### src/rtl/err_delay_tuner_pkg.sv
// err_delay_tuner_pkg
//   Shared definitions for the delay-line calibration scheduler.
//   - state_e    : scheduler FSM state encoding (binary, 3 bits)
//   - tap_adjust : saturating one-step tap move used by the evaluation pass
package err_delay_tuner_pkg;

   typedef enum logic [2:0] {
      StIdle    = 3'd0,
      StCount   = 3'd1,
      StEval    = 3'd2,
      StReq     = 3'd3,
      StRelease = 3'd4
   } state_e;

   // One evaluation step for a single stage. Raising wins over lowering;
   // both directions clamp at the ends of the tap range.
   function automatic int unsigned tap_adjust(input int unsigned tap,
                                              input int unsigned tap_max,
                                              input logic        up,
                                              input logic        dn);
      if (up) begin
         return (tap >= tap_max) ? tap_max : tap + 1;
      end else if (dn) begin
         return (tap == 0) ? 0 : tap - 1;
      end
      return tap;
   endfunction

endpackage

### src/rtl/err_delay_tuner_event_ctr.sv
// err_delay_tuner_event_ctr
//   Per-stage pair of saturating event counters: one for near-miss (err0)
//   pulses and one for timing-error (err1) pulses. Both may count in the
//   same cycle.
// Ports
//   clk   in   system clock
//   rst   in   synchronous reset, active low
//   clr   in   clear both counters (wins over en)
//   en    in   count enable (observation window active)
//   err0  in   near-miss pulse
//   err1  in   timing-error pulse
//   cnt0  out  near-miss count, saturating at 2^CNTW-1
//   cnt1  out  timing-error count, saturating at 2^CNTW-1
module err_delay_tuner_event_ctr #(
   parameter int unsigned CNTW = 6
) (
   input  logic            clk,
   input  logic            rst,
   input  logic            clr,
   input  logic            en,
   input  logic            err0,
   input  logic            err1,
   output logic [CNTW-1:0] cnt0,
   output logic [CNTW-1:0] cnt1
);

   localparam logic [CNTW-1:0] CNT_MAX = '1;

   logic [CNTW-1:0] cnt0_q;
   logic [CNTW-1:0] cnt1_q;

   always_ff @(posedge clk) begin
      if (!rst) begin
         cnt0_q <= '0;
         cnt1_q <= '0;
      end else if (clr) begin
         cnt0_q <= '0;
         cnt1_q <= '0;
      end else if (en) begin
         if (err0 && (cnt0_q != CNT_MAX)) begin
            cnt0_q <= cnt0_q + 1'b1;
         end
         if (err1 && (cnt1_q != CNT_MAX)) begin
            cnt1_q <= cnt1_q + 1'b1;
         end
      end
   end

   assign cnt0 = cnt0_q;
   assign cnt1 = cnt1_q;

endmodule

### src/rtl/err_delay_tuner.sv
// err_delay_tuner
//   Calibration scheduler for the matched-delay lines of NSTAGES
//   error-detecting asynchronous pipeline stages. Counts err1/err0 events per
//   stage over a WINDOW-cycle observation window, then walks the stages in
//   index order nudging a shadow tap up on repeated errors or down when the
//   stage was quiet. If any shadow tap moved, the new tap vector is committed
//   to the delay lines over a 4-phase req/ack handshake; tap_o only changes
//   when the ack is seen, so a delay line never sees a tap change mid-cycle.
// Ports
//   clk      in   system clock, rising edge
//   rst      in   synchronous reset, active low
//   cal_en   in   calibration enable (level)
//   err1     in   per-stage timing-error pulse
//   err0     in   per-stage near-miss pulse
//   cfg_ack  in   delay-line configuration acknowledge
//   cfg_req  out  configuration request (registered)
//   tap_o    out  committed taps, stage i at [i*TAPW +: TAPW]
//   busy     out  high whenever the scheduler is not idle
module err_delay_tuner #(
   parameter int unsigned NSTAGES  = 4,
   parameter int unsigned TAPW     = 3,
   parameter int unsigned TAP_INIT = 4,
   parameter int unsigned WINDOW   = 255,
   parameter int unsigned CNTW     = 6,
   parameter int unsigned UP_THR   = 2,
   parameter int unsigned DN_THR   = 0
) (
   input  logic                    clk,
   input  logic                    rst,
   input  logic                    cal_en,
   input  logic [NSTAGES-1:0]      err1,
   input  logic [NSTAGES-1:0]      err0,
   input  logic                    cfg_ack,
   output logic                    cfg_req,
   output logic [NSTAGES*TAPW-1:0] tap_o,
   output logic                    busy
);

   import err_delay_tuner_pkg::*;

   localparam int unsigned WINW    = $clog2(WINDOW + 1);
   localparam int unsigned IDXW    = (NSTAGES > 1) ? $clog2(NSTAGES) : 1;
   localparam int unsigned TAP_MAX = (1 << TAPW) - 1;

   localparam logic [WINW-1:0] WIN_LAST   = WINW'(WINDOW - 1);
   localparam logic [IDXW-1:0] IDX_LAST   = IDXW'(NSTAGES - 1);
   localparam logic [CNTW-1:0] UP_THR_C   = CNTW'(UP_THR);
   localparam logic [CNTW-1:0] DN_THR_C   = CNTW'(DN_THR);
   localparam logic [TAPW-1:0] TAP_INIT_C = TAPW'(TAP_INIT);

   state_e                         state_q;
   logic [WINW-1:0]                win_cnt_q;
   logic [IDXW-1:0]                idx_q;
   logic [NSTAGES-1:0][TAPW-1:0]   shadow_q;
   logic [NSTAGES-1:0][TAPW-1:0]   tap_q;
   logic                           cfg_req_q;

   logic [NSTAGES-1:0][CNTW-1:0]   cnt0;
   logic [NSTAGES-1:0][CNTW-1:0]   cnt1;
   logic                           ctr_clr;
   logic                           ctr_en;

   logic [CNTW-1:0]                sel_cnt0;
   logic [CNTW-1:0]                sel_cnt1;
   logic                           step_up;
   logic                           step_dn;
   logic [NSTAGES-1:0][TAPW-1:0]   shadow_nxt;
   logic                           taps_differ;

   // ---------------------------------------------------------------------
   // Event counters
   // ---------------------------------------------------------------------
   // Counters only run inside the window. They are held clear everywhere a
   // fresh window may follow next cycle (idle, abort, last evaluation step,
   // handshake) so every window starts from zero.
   always_comb begin
      ctr_en  = (state_q == StCount);
      ctr_clr = 1'b0;
      unique case (state_q)
         StIdle:    ctr_clr = 1'b1;
         StCount:   ctr_clr = !cal_en;
         StEval:    ctr_clr = (idx_q == IDX_LAST);
         StReq:     ctr_clr = 1'b1;
         StRelease: ctr_clr = 1'b1;
         default:   ctr_clr = 1'b1;
      endcase
   end

   for (genvar s = 0; s < NSTAGES; s++) begin : g_ctr
      err_delay_tuner_event_ctr #(
         .CNTW(CNTW)
      ) u_ctr (
         .clk  (clk),
         .rst  (rst),
         .clr  (ctr_clr),
         .en   (ctr_en),
         .err0 (err0[s]),
         .err1 (err1[s]),
         .cnt0 (cnt0[s]),
         .cnt1 (cnt1[s])
      );
   end

   // ---------------------------------------------------------------------
   // Evaluation of the stage selected by idx_q
   // ---------------------------------------------------------------------
   // taps_differ looks at the shadow vector including this cycle's update,
   // so the decision on the last stage sees the complete new vector.
   always_comb begin
      sel_cnt0   = cnt0[idx_q];
      sel_cnt1   = cnt1[idx_q];
      step_up    = (sel_cnt1 >= UP_THR_C);
      step_dn    = (sel_cnt1 == '0) && (sel_cnt0 <= DN_THR_C);
      shadow_nxt = shadow_q;
      shadow_nxt[idx_q] = TAPW'(tap_adjust(32'(shadow_q[idx_q]), TAP_MAX, step_up, step_dn));
      taps_differ = (shadow_nxt != tap_q);
   end

   // ---------------------------------------------------------------------
   // Scheduler FSM, window counter, stage index, taps and handshake
   // ---------------------------------------------------------------------
   always_ff @(posedge clk) begin
      if (!rst) begin
         state_q   <= StIdle;
         win_cnt_q <= '0;
         idx_q     <= '0;
         shadow_q  <= {NSTAGES{TAP_INIT_C}};
         tap_q     <= {NSTAGES{TAP_INIT_C}};
         cfg_req_q <= 1'b0;
      end else begin
         unique case (state_q)
            StIdle: begin
               if (cal_en) begin
                  state_q   <= StCount;
                  win_cnt_q <= '0;
               end
            end

            StCount: begin
               if (!cal_en) begin
                  state_q <= StIdle;
               end else if (win_cnt_q == WIN_LAST) begin
                  state_q <= StEval;
                  idx_q   <= '0;
               end else begin
                  win_cnt_q <= win_cnt_q + 1'b1;
               end
            end

            // cal_en is deliberately not looked at until the pass is done.
            StEval: begin
               shadow_q <= shadow_nxt;
               if (idx_q == IDX_LAST) begin
                  if (taps_differ) begin
                     state_q   <= StReq;
                     cfg_req_q <= 1'b1;
                  end else if (cal_en) begin
                     state_q   <= StCount;
                     win_cnt_q <= '0;
                  end else begin
                     state_q <= StIdle;
                  end
               end else begin
                  idx_q <= idx_q + 1'b1;
               end
            end

            // An ack already high on entry commits on the first REQ cycle.
            StReq: begin
               if (cfg_ack) begin
                  tap_q     <= shadow_q;
                  cfg_req_q <= 1'b0;
                  state_q   <= StRelease;
               end
            end

            // No new window until the delay lines drop their ack.
            StRelease: begin
               if (!cfg_ack) begin
                  if (cal_en) begin
                     state_q   <= StCount;
                     win_cnt_q <= '0;
                  end else begin
                     state_q <= StIdle;
                  end
               end
            end

            default: begin
               state_q   <= StIdle;
               cfg_req_q <= 1'b0;
            end
         endcase
      end
   end

   assign cfg_req = cfg_req_q;
   assign tap_o   = tap_q;
   assign busy    = (state_q != StIdle);

endmodule
### config.mk
export PLATFORM = ihp-sg13g2
export DESIGN_NAME = err_delay_tuner
export DESIGN_NICKNAME = d
export VERILOG_FILES = /design/src/rtl/err_delay_tuner_pkg.sv /design/src/rtl/err_delay_tuner_event_ctr.sv /design/src/rtl/err_delay_tuner.sv
export SDC_FILE = /design/constraint.sdc
export NUM_CORES = 1
export LEC_CHECK = 0
export ABC_AREA = 1
export BUFFER_PORTS_ARGS = -buffer_cell sg13g2_buf_4
export CORE_MARGIN = 24
export CORE_UTILIZATION = 50
export CTS_BUF_LIST = sg13g2_buf_8
export DETAILED_ROUTE_END_ITERATION = 8
export GPL_ROUTABILITY_DRIVEN = 1
export HOLD_SLACK_MARGIN = 0.12
export PLACE_DENSITY = 0.66
export SLEW_MARGIN = 20
export SYNTH_ARGS = -nofsm -noshare
export SYNTH_HDL_FRONTEND = slang
export SYNTH_SLANG_ARGS = --single-unit
### constraint.sdc
create_clock -name clk -period 3.1 [get_ports clk]
set_clock_uncertainty 0.05 [all_clocks]
set_input_delay 0.62 -clock clk [delete_from_list [all_inputs] [get_ports clk]]
set_output_delay 0.62 -clock clk [all_outputs]
set_load 0.005 [all_outputs]
==> flow_metrics.env, run 1 <==
export IMPL_power_share_clock_pct=20.8
export IMPL_clockRootBuffer="buf_8"
export IMPL_period_minus_slack_ns=2.39
export IMPL_path_clk_slew_ns=0.03
export IMPL_peakVddDrop_uv=9220
export IMPL_start_util_pct=51.6
export IMPL_metal2_length_mm=8.68
export IMPL_yosysUniqueCellTypes=33
export IMPL_grt_overflow=0
export IMPL_setup_viol=0
export IMPL_gp_congestion=0.476
export IMPL_first_iter_violations=178
export IMPL_tap_cells=0
export IMPL_rows=35
export IMPL_worstReg2RegStart="idx_q[0]"
export IMPL_antenna_left=0
export IMPL_hold_viol=0
export IMPL_dr_wl_metal3_mm=6.54
export IMPL_setup_tns_ns=0
export IMPL_ys_seq_elements=86
export IMPL_die_x_um=184
export IMPL_seq_power_share_pct=52.3
export IMPL_route_metal4_wl_um=283
export IMPL_diodes=0
export IMPL_rsz0062_at_grt="false"
export IMPL_grt_first_pass_wirelength_mm=26.2
export IMPL_antenna_found_initial=0
export IMPL_power_switching_w=0.000956
export IMPL_max_freq_ghz=0.418
export IMPL_fin_crit_sh_pct=77.2
export IMPL_drc=0
export IMPL_p_leak_nw=498
export IMPL_slew_viol_final=0
export IMPL_cts_buffer_depth=2
export IMPL_rrSetupSlack_ns=0.71
export IMPL_reg2reg_to="win_cnt_q[2]"
export IMPL_syn_area_per_cell_um2=13.4
export IMPL_cts_htree_levels=4
export IMPL_ys_top_cells_by_area="dfrbpq_1 45%, nand2_1 8.5%, a21oi_1 7.5%"
export IMPL_routed_via_density=5.35
export IMPL_critPathMaxFanout=8
export IMPL_tritoncts="built"
export IMPL_finalWorstSetupSlack_ns=0.706
export IMPL_clock_sinks=86
export IMPL_core_area_mm2=0.0180
export IMPL_vias=4477
export IMPL_worst_pin_slew_ns=0.302
export IMPL_dpl_worst_slack_ns=0.737
export IMPL_cap_violations=0
export IMPL_crit_path_max_incr_delay_ns=0.31
export IMPL_power_density_mw_per_mm2=317
export IMPL_synth_top_area_share_pct=45.3
export IMPL_cts_setup_buffers=0
export IMPL_synth_flop_cell="dfrbpq_1"
export IMPL_grt_pass1_vias=4567
export IMPL_dieArea_mm2=0.0340
export IMPL_grt_max_degree=17
export IMPL_drive_above_1_share_pct=12.3
export IMPL_maxSlewHeadroom_pct=88.0
export IMPL_hold_path_depth=2
export IMPL_min_path_type="flop to flop"
export IMPL_nets=841
export IMPL_synth_most_common_cell="nand2_1"
export IMPL_cts_resized=0
export IMPL_synth_top_cells_by_count="109 x nand2_1, 102 x inv_1, 89 x nor2_1"
export IMPL_critPathLaunchType="flop"
export IMPL_seq_area_frac_synth_pct=45.3
export IMPL_swShare_pct=28.2
export IMPL_holdCritStartpoint="cfg_req"
export IMPL_wirelength_mm=15.5
export IMPL_violations="fanout limit"
export IMPL_clk_latency_ns=0.23
export IMPL_crit_slowest_cell="dfrbpq_1"
export IMPL_synthCells=695
export IMPL_io_pins=26
export IMPL_area_growth_pct=14.8
export IMPL_cts_inserted_buffers=17
export IMPL_synth_warnings=1
export IMPL_portBuffers=25
export IMPL_critPathRequiredTime_ns=3.16
export IMPL_critPathArrivalTime_ns=2.45
export IMPL_first_pass_iters=4
export IMPL_wl_per_cell_um=18.5
export IMPL_combPwrFrac_pct=26.9
export IMPL_reg2reg_depth=21
export IMPL_hold_end="cfg_req"
export IMPL_intPower_w=0.00243
export IMPL_die_height_um=184
export IMPL_gr_usage_all_layers_pct=6.45
export IMPL_drv_fanout=1
export IMPL_end_kind="flop"
export IMPL_hpwl_mm=12.3
export IMPL_critPathKind="flop to flop"
export IMPL_status="finished with violations"
export IMPL_yosys_area_top_type="dfrbpq_1"
export IMPL_worstPathCellList="nor2_2 > buf_1 > inv_1 > nor2_1 > nor2_1 > nand2_2 > nor2_1 > nand2b_2 > nand3_1 > nand2_1 > xnor2_1 > nor2_1 > nand2_1 > nor2_2 > nand3_1 > nand2_2 > buf_1 > nand2_2 > inv_4 > nor2_2 > nor2_2"
export IMPL_cts_hold_buf=0
export IMPL_syn_area_mm2=0.00931
==> per-layer routing <==
layer | vias to the layer above | share of wire, % | GRT usage [%]
Metal1 | 2478 | - | -
Metal3 | 53 | 42 | 10.3
Metal2 | 1944 | 56 | 16.2
Metal4 | 2 | 1.8 | 0
Metal5 | - | 0.013 | 0
==> critical path: cells and delay by family, from the launching register on <==
kind | cells | cell delay (ns)
flip-flops | 1 | 0.31
XOR/XNOR | 1 | 0.11
buffers and inverters | 4 | 0.46
AND/OR/NAND/NOR | 16 | 1.33
==> state kept, by name, summed over array words and instances, names as in the netlist <==
register / count
tap_o: 12
state_q: 3
g_ctr.u_ctr.cnt1: 24
win_cnt_q: 8
cfg_req: 1
shadow_q: 12
idx_q: 2
g_ctr.u_ctr.cnt0: 24
==> power by group through the flow <==
stage          Clock [W]  Sequential, W  Combinational (W)
2_1_floorplan          0        0.00175           0.000733
3_3_place_gp           0        0.00178           0.000886
3_5_place_dp           0        0.00179           0.000901
4_1_cts         0.000725        0.00177           0.000907
5_1_grt         0.000771        0.00178            0.00103
6_report        0.000704        0.00177           0.000911
==> logic make-up after synthesis <==
kind of cell              after synthesis  synth area share (%)
xor gates and xnor gates                6                 0.936
buffers and inverters                 124                  8.95
and+or+nand+nor                       353                  32.1
AOI/OAI and AO/OA                     125                  12.7
DFF                                    86                  45.3
other                                   1                0.0780
==> worst max path at each step <==
stage	cells past startpoint	from	end	slack (ns)
after floorplan	19	idx_q[0]	win_cnt_q[3]	1.31
after global placement	22	idx_q[0]	win_cnt_q[0]	0.74
after detailed placement	22	idx_q[0]	win_cnt_q[1]	0.74
after CTS	22	idx_q[0]	win_cnt_q[1]	0.71
after global routing	22	idx_q[0]	win_cnt_q[2]	0.39
final	21	idx_q[0]	win_cnt_q[2]	0.71
==> metrics by stage <==
step	cell area [um2]	utilization, %	hold WS (ns)	std cells	power [W]
global route	10700	59.3	0.273	837	0.00359
finish	10700	59.3	0.247	837	0.00339
detailed placement	10200	56.7	0.240	810	0.00269
global placement	10200	56.7	0.239	810	0.00267
floorplan	9920	-	0.223	780	0.00248
CTS	10700	59.3	0.248	837	0.00340
==> layout by cell type (no fill, tap or decap), types with 13 or more instances in the layout <==
master,instances
nand2_1,109
nor2_2,21
tiehi,86
a21oi_1,77
buf_4,25
nand2_2,25
nor3_1,31
buf_8,17
nand3_1,41
nor2_1,89
buf_1,21
inv_1,112
o21ai_1,38
dfrbpq_1,86
nand2b_1,13
==> layout make-up <==
class                           instances  area (um2)
Sequential cell                        86        4210
Inverter                              108         624
Timing Repair Buffer                   46         515
Tie cell                               86         624
Fill cell                            1024        7350
Clock inverter                         10        54.4
Clock buffer                           17         401
Multi-Input combinational cell        484        4250
(Power assumes the default switching activity.)
==> run 2: changes to the inputs <==
--- a/config.mk
+++ b/config.mk
@@ -13,7 +13,7 @@
 export DETAILED_ROUTE_END_ITERATION = 8
 export GPL_ROUTABILITY_DRIVEN = 1
 export HOLD_SLACK_MARGIN = 0.12
-export PLACE_DENSITY = 0.66
+export PLACE_DENSITY = 0.68
 export SLEW_MARGIN = 20
 export SYNTH_ARGS = -nofsm -noshare
 export SYNTH_HDL_FRONTEND = slang
==> constraint.sdc (replaced) <==
create_clock -name clk -period 2.2 [get_ports clk]
set_clock_uncertainty 0.05 [all_clocks]
set_input_delay 0.44 -clock clk [delete_from_list [all_inputs] [get_ports clk]]
set_output_delay 0.44 -clock clk [all_outputs]
set_load 0.005 [all_outputs]
==> flow_metrics.env, run 2 (synthesized netlist as in run 1, its figures left out) <==
export IMPL_grt_pass1_vias=4543
export IMPL_io_pins=26
export IMPL_gr_usage_all_layers_pct=6.54
export IMPL_reg2reg_to="win_cnt_q[2]"
export IMPL_cts_buffer_depth=2
export IMPL_crit_buf_inv=3
export IMPL_rows=35
export IMPL_grt_overflow=0
export IMPL_end_kind="flop"
export IMPL_rsz0062_at_grt="true"
export IMPL_area_growth_pct=17.0
export IMPL_vias=4535
export IMPL_nets=861
export IMPL_crit_slowest_cell="dfrbpq_2"
export IMPL_hold_end="g_ctr[1].u_ctr.cnt0[3]"
export IMPL_wl_per_cell_um=18.5
export IMPL_drive_above_1_share_pct=13.9
export IMPL_final_cell_mix="112 x inv_1, 103 x nand2_1, 86 x nor2_1, 86 x tiehi, 83 x dfrbpq_1"
export IMPL_period_minus_slack_ns=2.09
export IMPL_start_util_pct=51.6
export IMPL_maxSlewHeadroom_pct=91.0
export IMPL_rrSetupSlack_ns=0.11
export IMPL_die_x_um=184
export IMPL_reg2reg_depth=20
export IMPL_holdCritStartpoint="g_ctr[1].u_ctr.cnt0[3]"
export IMPL_cts_htree_levels=4
export IMPL_setup_tns_ns=0
export IMPL_critPathMaxFanout=7
export IMPL_cts_hold_buf=0
export IMPL_hold_path_depth=2
export IMPL_critPathRequiredTime_ns=2.27
export IMPL_p_leak_nw=491
export IMPL_first_pass_iters=4
export IMPL_wirelength_mm=15.9
export IMPL_tritoncts="built"
export IMPL_cpMostUsedCell="nand2_2"
export IMPL_hpwl_mm=12.5
export IMPL_portBuffers=25
export IMPL_drc=0
export IMPL_grt_max_degree=17
export IMPL_first_iter_violations=199
export IMPL_setup_viol=0
export IMPL_critPathKind="flop to flop"
export IMPL_fin_crit_sh_pct=95.1
export IMPL_path_clk_slew_ns=0.03
export IMPL_cts_inserted_buffers=17
export IMPL_critPathLaunchType="flop"
export IMPL_routed_via_density=5.29
export IMPL_dieArea_mm2=0.0340
export IMPL_violations="fanout limit"
export IMPL_grt_first_pass_wirelength_mm=26.0
export IMPL_clock_sinks=86
export IMPL_diodes=0
export IMPL_antenna_left=0
export IMPL_worstReg2RegStart="idx_q[0]"
export IMPL_die_height_um=184
export IMPL_worst_pin_slew_ns=0.226
export IMPL_worstPathCellList="buf_2 > nand2_2 > o21ai_1 > nor2_1 > inv_2 > nor2_2 > o21ai_1 > nand2_2 > nand3_1 > nand2_1 > nand2_1 > nand2_2 > nand2_2 > nor2_2 > nand3_1 > nand2_2 > buf_8 > nand3_1 > nand2_1 > nor2_2"
export IMPL_core_area_mm2=0.0180
export IMPL_clk_latency_ns=0.23
export IMPL_crit_family="simple AND/OR/NAND/NOR gates"
export IMPL_power_density_mw_per_mm2=443
export IMPL_hold_viol=0
export IMPL_drv_fanout=1
export IMPL_status="finished with violations"
export IMPL_finish_utilization_pct=60.4
export IMPL_clockRootBuffer="buf_8"
export IMPL_antenna_found_initial=0
export IMPL_min_path_type="flop to flop"
export IMPL_peakVddDrop_uv=10800
export IMPL_slew_viol_final=0
export IMPL_tap_cells=0
export IMPL_max_freq_ghz=0.478
export IMPL_whs_ns=0.248
export IMPL_critPathArrivalTime_ns=2.16
export IMPL_gp_congestion=0.478
export IMPL_crit_path_max_incr_delay_ns=0.24
export IMPL_final_common_cell="inv_1"
export IMPL_cap_violations=0
## run 2: cell types whose count changed in the layout (fill, tap and decap cells not counted), moves of 2 or more
| cell | before | now |
|---|---|---|
| buf_1 | 21 | 38 |
| nand2_1 | 109 | 103 |
| nand2_2 | 25 | 31 |
| dfrbpq_1 | 86 | 83 |
| dfrbpq_2 | 0 | 3 |
| nor2_1 | 89 | 86 |
| nor2_2 | 21 | 24 |
| buf_2 | 0 | 2 |
## run 2: stage by stage
stage               instances  area (um2)  total power [W]  setup WS [ns]
floorplan                 780        9920          0.00350          0.413
detailed placement        816       10300          0.00381        -0.0184
CTS                       843       10800          0.00482         0.0747
global placement          816       10300          0.00378         0.0410
global route              857       10900          0.00508        -0.0571
finish                    857       10900          0.00482          0.108
## run 2: per-layer routing
layer	track usage, %	wire (um)
Metal2	16.7	8700
Metal3	10.1	6610
Metal4	0.0662	551
Metal5	0	0
## run 2: power breakdown
part | total, W | switching [W] | internal (W)
sequential | 0.00249 | 0.000126 | 0.00237
combinational | 0.00134 | 0.000826 | 0.000513
clock | 0.000989 | 0.000413 | 0.000576
## run 2: worst max path at each step
stage                                      start           end  slack, ns  cells after the start
final                                   idx_q[0]  win_cnt_q[2]       0.11                     20
after global routing      g_ctr[0].u_ctr.cnt1[0]  win_cnt_q[7]      -0.06                     21
after CTS                               idx_q[0]  win_cnt_q[2]       0.07                     20
after detailed placement                idx_q[0]  win_cnt_q[7]      -0.02                     20
after global placement                  idx_q[0]  win_cnt_q[6]       0.04                     19
after floorplan                         idx_q[0]  win_cnt_q[3]       0.41                     19
## run 2: final cells by class
class	instances	area (um2)
inverter	108	624
clock buffer	17	401
tie	86	624
clock inverter	10	54.4
multi-input combinational	484	4290
fill	997	7140
timing repair buffer	66	680
sequential	86	4220
## run 2: worst register-to-register path: cells and delay by family (launching register included)
family / cells / stage delay, ns
and+or+nand+nor: 15 / 1.25
buffers and inverters: 3 / 0.26
AOI/OAI and AO/OA: 2 / 0.17
DFF: 1 / 0.24
## run 2: timing repair
| action | 4_1_cts | 5_1_grt |
|---|---|---|
| pin swaps | 0 | 16 |
| resized for setup | 2 | 12 |
| setup buffers | 0 | 14 |
| setup endpoints to repair | 8 | 10 |
==> run 3: changes to the inputs <==
--- a/config.mk
+++ b/config.mk
@@ -8,12 +8,12 @@
 export ABC_AREA = 1
 export BUFFER_PORTS_ARGS = -buffer_cell sg13g2_buf_4
 export CORE_MARGIN = 24
-export CORE_UTILIZATION = 50
+export CORE_UTILIZATION = 40
 export CTS_BUF_LIST = sg13g2_buf_8
 export DETAILED_ROUTE_END_ITERATION = 8
 export GPL_ROUTABILITY_DRIVEN = 1
-export HOLD_SLACK_MARGIN = 0.12
-export PLACE_DENSITY = 0.68
+export HOLD_SLACK_MARGIN = 0.15
+export PLACE_DENSITY = 0.56
 export SLEW_MARGIN = 20
 export SYNTH_ARGS = -nofsm -noshare
 export SYNTH_HDL_FRONTEND = slang
==> constraint.sdc (replaced) <==
create_clock -name clk -period 1.9 [get_ports clk]
set_clock_uncertainty 0.05 [all_clocks]
set_input_delay 0.38 -clock clk [delete_from_list [all_inputs] [get_ports clk]]
set_output_delay 0.38 -clock clk [all_outputs]
set_load 0.005 [all_outputs]
==> flow_metrics.env, run 3 (synthesized netlist as in run 1, its figures left out) <==
export IMPL_p_leak_nw=711
export IMPL_rsz0062_at_grt="true"
export IMPL_crit_buf_inv=5
export IMPL_clock_sinks=86
export IMPL_grt_pass1_vias=4942
export IMPL_grt_max_degree=17
export IMPL_io_pins=26
export IMPL_power_share_clock_pct=19.8
export IMPL_power_switching_w=0.00168
export IMPL_wl_per_cell_um=17.9
export IMPL_critPathArrivalTime_ns=2.14
export IMPL_crit_path_max_incr_delay_ns=0.19
export IMPL_grt_first_pass_wirelength_mm=28.2
export IMPL_gp_congestion=0.453
export IMPL_wirelength_mm=17.2
export IMPL_critPathKind="flop to flop"
export IMPL_swShare_pct=28.6
export IMPL_tap_cells=0
export IMPL_tritoncts="built"
export IMPL_crit_slowest_cell="dfrbpq_1"
export IMPL_min_path_type="flop to flop"
export IMPL_seq_power_share_pct=48.7
export IMPL_period_minus_slack_ns=2.06
export IMPL_critPathLaunchType="flop"
export IMPL_drc=0
export IMPL_area_growth_pct=26.6
export IMPL_start_util_pct=41.5
export IMPL_portBuffers=25
export IMPL_cts_hold_buf=0
export IMPL_hpwl_mm=13.5
export IMPL_clk_latency_ns=0.24
export IMPL_cpMostUsedCell="nand2_2"
export IMPL_max_freq_ghz=0.486
export IMPL_vias=4834
export IMPL_finalWorstSetupSlack_ns=-0.158
export IMPL_critPathRequiredTime_ns=1.98
export IMPL_gr_usage_all_layers_pct=6.03
export IMPL_cap_violations=0
export IMPL_antenna_found_initial=0
export IMPL_holdCritStartpoint="cfg_req"
export IMPL_end_kind="flop"
export IMPL_grt_overflow=0
export IMPL_die_x_um=201
export IMPL_worstPathCellList="buf_8 > inv_8 > nor2_2 > buf_2 > nand2_2 > nand2_2 > nor2_2 > xor2_1 > nand2_2 > nand2_2 > nor2b_2 > buf_1 > nand3_1 > nand2_2 > nand2_2 > nand2_2 > nand2_2 > nor2_2 > nand3_1 > nand2_2 > buf_8 > nand3_1 > nand2_2 > nor2_2"
export IMPL_peakVddDrop_uv=13400
export IMPL_critPathMaxFanout=8
export IMPL_final_cell_mix="134 x buf_1, 110 x inv_1, 99 x nand2_1"
export IMPL_core_area_mm2=0.0224
export IMPL_status="finished with violations"
export IMPL_first_iter_violations=176
export IMPL_cts_inserted_buffers=17
export IMPL_worst_pin_slew_ns=0.242
export IMPL_maxSlewHeadroom_pct=90.4
export IMPL_dpl_worst_slack_ns=-0.210
export IMPL_final_common_cell="buf_1"
export IMPL_drv_fanout=1
export IMPL_intPower_w=0.00419
export IMPL_setup_tns_ns=-1.34
export IMPL_clockRootBuffer="buf_8"
export IMPL_cts_buffer_depth=2
export IMPL_cts_htree_levels=4
export IMPL_setup_viol=11
export IMPL_drive_above_1_share_pct=15.8
export IMPL_die_height_um=201
export IMPL_crit_start="idx_q[0]"
export IMPL_dieArea_mm2=0.0402
export IMPL_antenna_left=0
export IMPL_fin_crit_sh_pct=108
export IMPL_path_clk_slew_ns=0.03
export IMPL_rows=39
export IMPL_nets=964
export IMPL_combPwrFrac_pct=31.5
export IMPL_first_pass_iters=4
export IMPL_routed_via_density=5.04
export IMPL_hold_viol=0
export IMPL_violations="fanout limit, setup timing"
export IMPL_totalPowerFinal_w=0.00587
export IMPL_diodes=0
export IMPL_power_density_mw_per_mm2=498
export IMPL_worstReg2RegStart="idx_q[0]"
export IMPL_crit_family="simple AND/OR/NAND/NOR gates"
export IMPL_slew_viol_final=0
==> run 3: cell types whose count changed in the layout (fill, tap and decap cells not counted), sizes merged <==
cell and delta:
buf +103
==> run 3: worst reg2reg max path, stage delays in order, from the launching register on <==
cell	delay (ns)
dfrbpq_1	0.19
buf_8	0.09
inv_8	0.02
nor2_2	0.07
buf_2	0.11
nand2_2	0.05
nand2_2	0.03
nor2_2	0.06
xor2_1	0.12
nand2_2	0.05
nand2_2	0.05
nor2b_2	0.07
buf_1	0.10
nand3_1	0.15
nand2_2	0.07
nand2_2	0.05
nand2_2	0.03
nand2_2	0.05
nor2_2	0.05
nand3_1	0.13
nand2_2	0.09
buf_8	0.10
nand3_1	0.09
nand2_2	0.05
nor2_2	0.03
==> run 3: timing repair <==
action                                  4_1_cts  5_1_grt
setup buffers                                 9       12
gates resized for setup                      10       30
endpoints found under the hold margin         0        0
endpoints found under the setup margin       11       11
pin swaps                                    14       32
==> run 3: through the flow <==
stage	hold WS [ns]	util [%]	area [um2]	cells
final	0.244	52.6	11800	960
after global routing	0.272	52.6	11800	960
after CTS	0.247	51.7	11600	948
after detailed placement	0.242	49.1	11000	913
after global placement	0.241	49.1	11000	913
after floorplan	0.223	-	9920	780
==> run 3: power by group through the flow <==
stage	logic (W)	clock network (W)	registers, W
after floorplan	0.00120	0	0.00285
after global placement	0.00169	0	0.00288
after detailed placement	0.00171	0	0.00288
after CTS	0.00178	0.00120	0.00286
after global routing	0.00207	0.00127	0.00288
final	0.00185	0.00116	0.00286
==> run 3: final cells by class <==
cell class	instances	area, um2
multi-input cells	484	4390
clock buffers	17	401
flip-flops and latches	86	4220
clock inverters	10	54.4
repair buffers	169	1470
tie cells	86	624
inverters	108	628
fillers	1350	10600
==> run 3: final timing paths <==
kind | to | slack (ns) | cells after the start
worst max register to register | win_cnt_q[2] | -0.16 | 24
worst min-delay path | cfg_req | 0.24 | 2
worst min register to register | cfg_req | 0.24 | 2
worst max-delay path | win_cnt_q[2] | -0.16 | 24
==> run 3: layer usage <==
layer	wire length, um	up-vias	part of all wire, %	GRT usage, %
Metal1	-	2726	-	-
Metal2	9380	2031	55	14.9
Metal3	7410	75	43	9.77
Metal4	373	2	2.2	0
Metal5	5	-	0.029	0
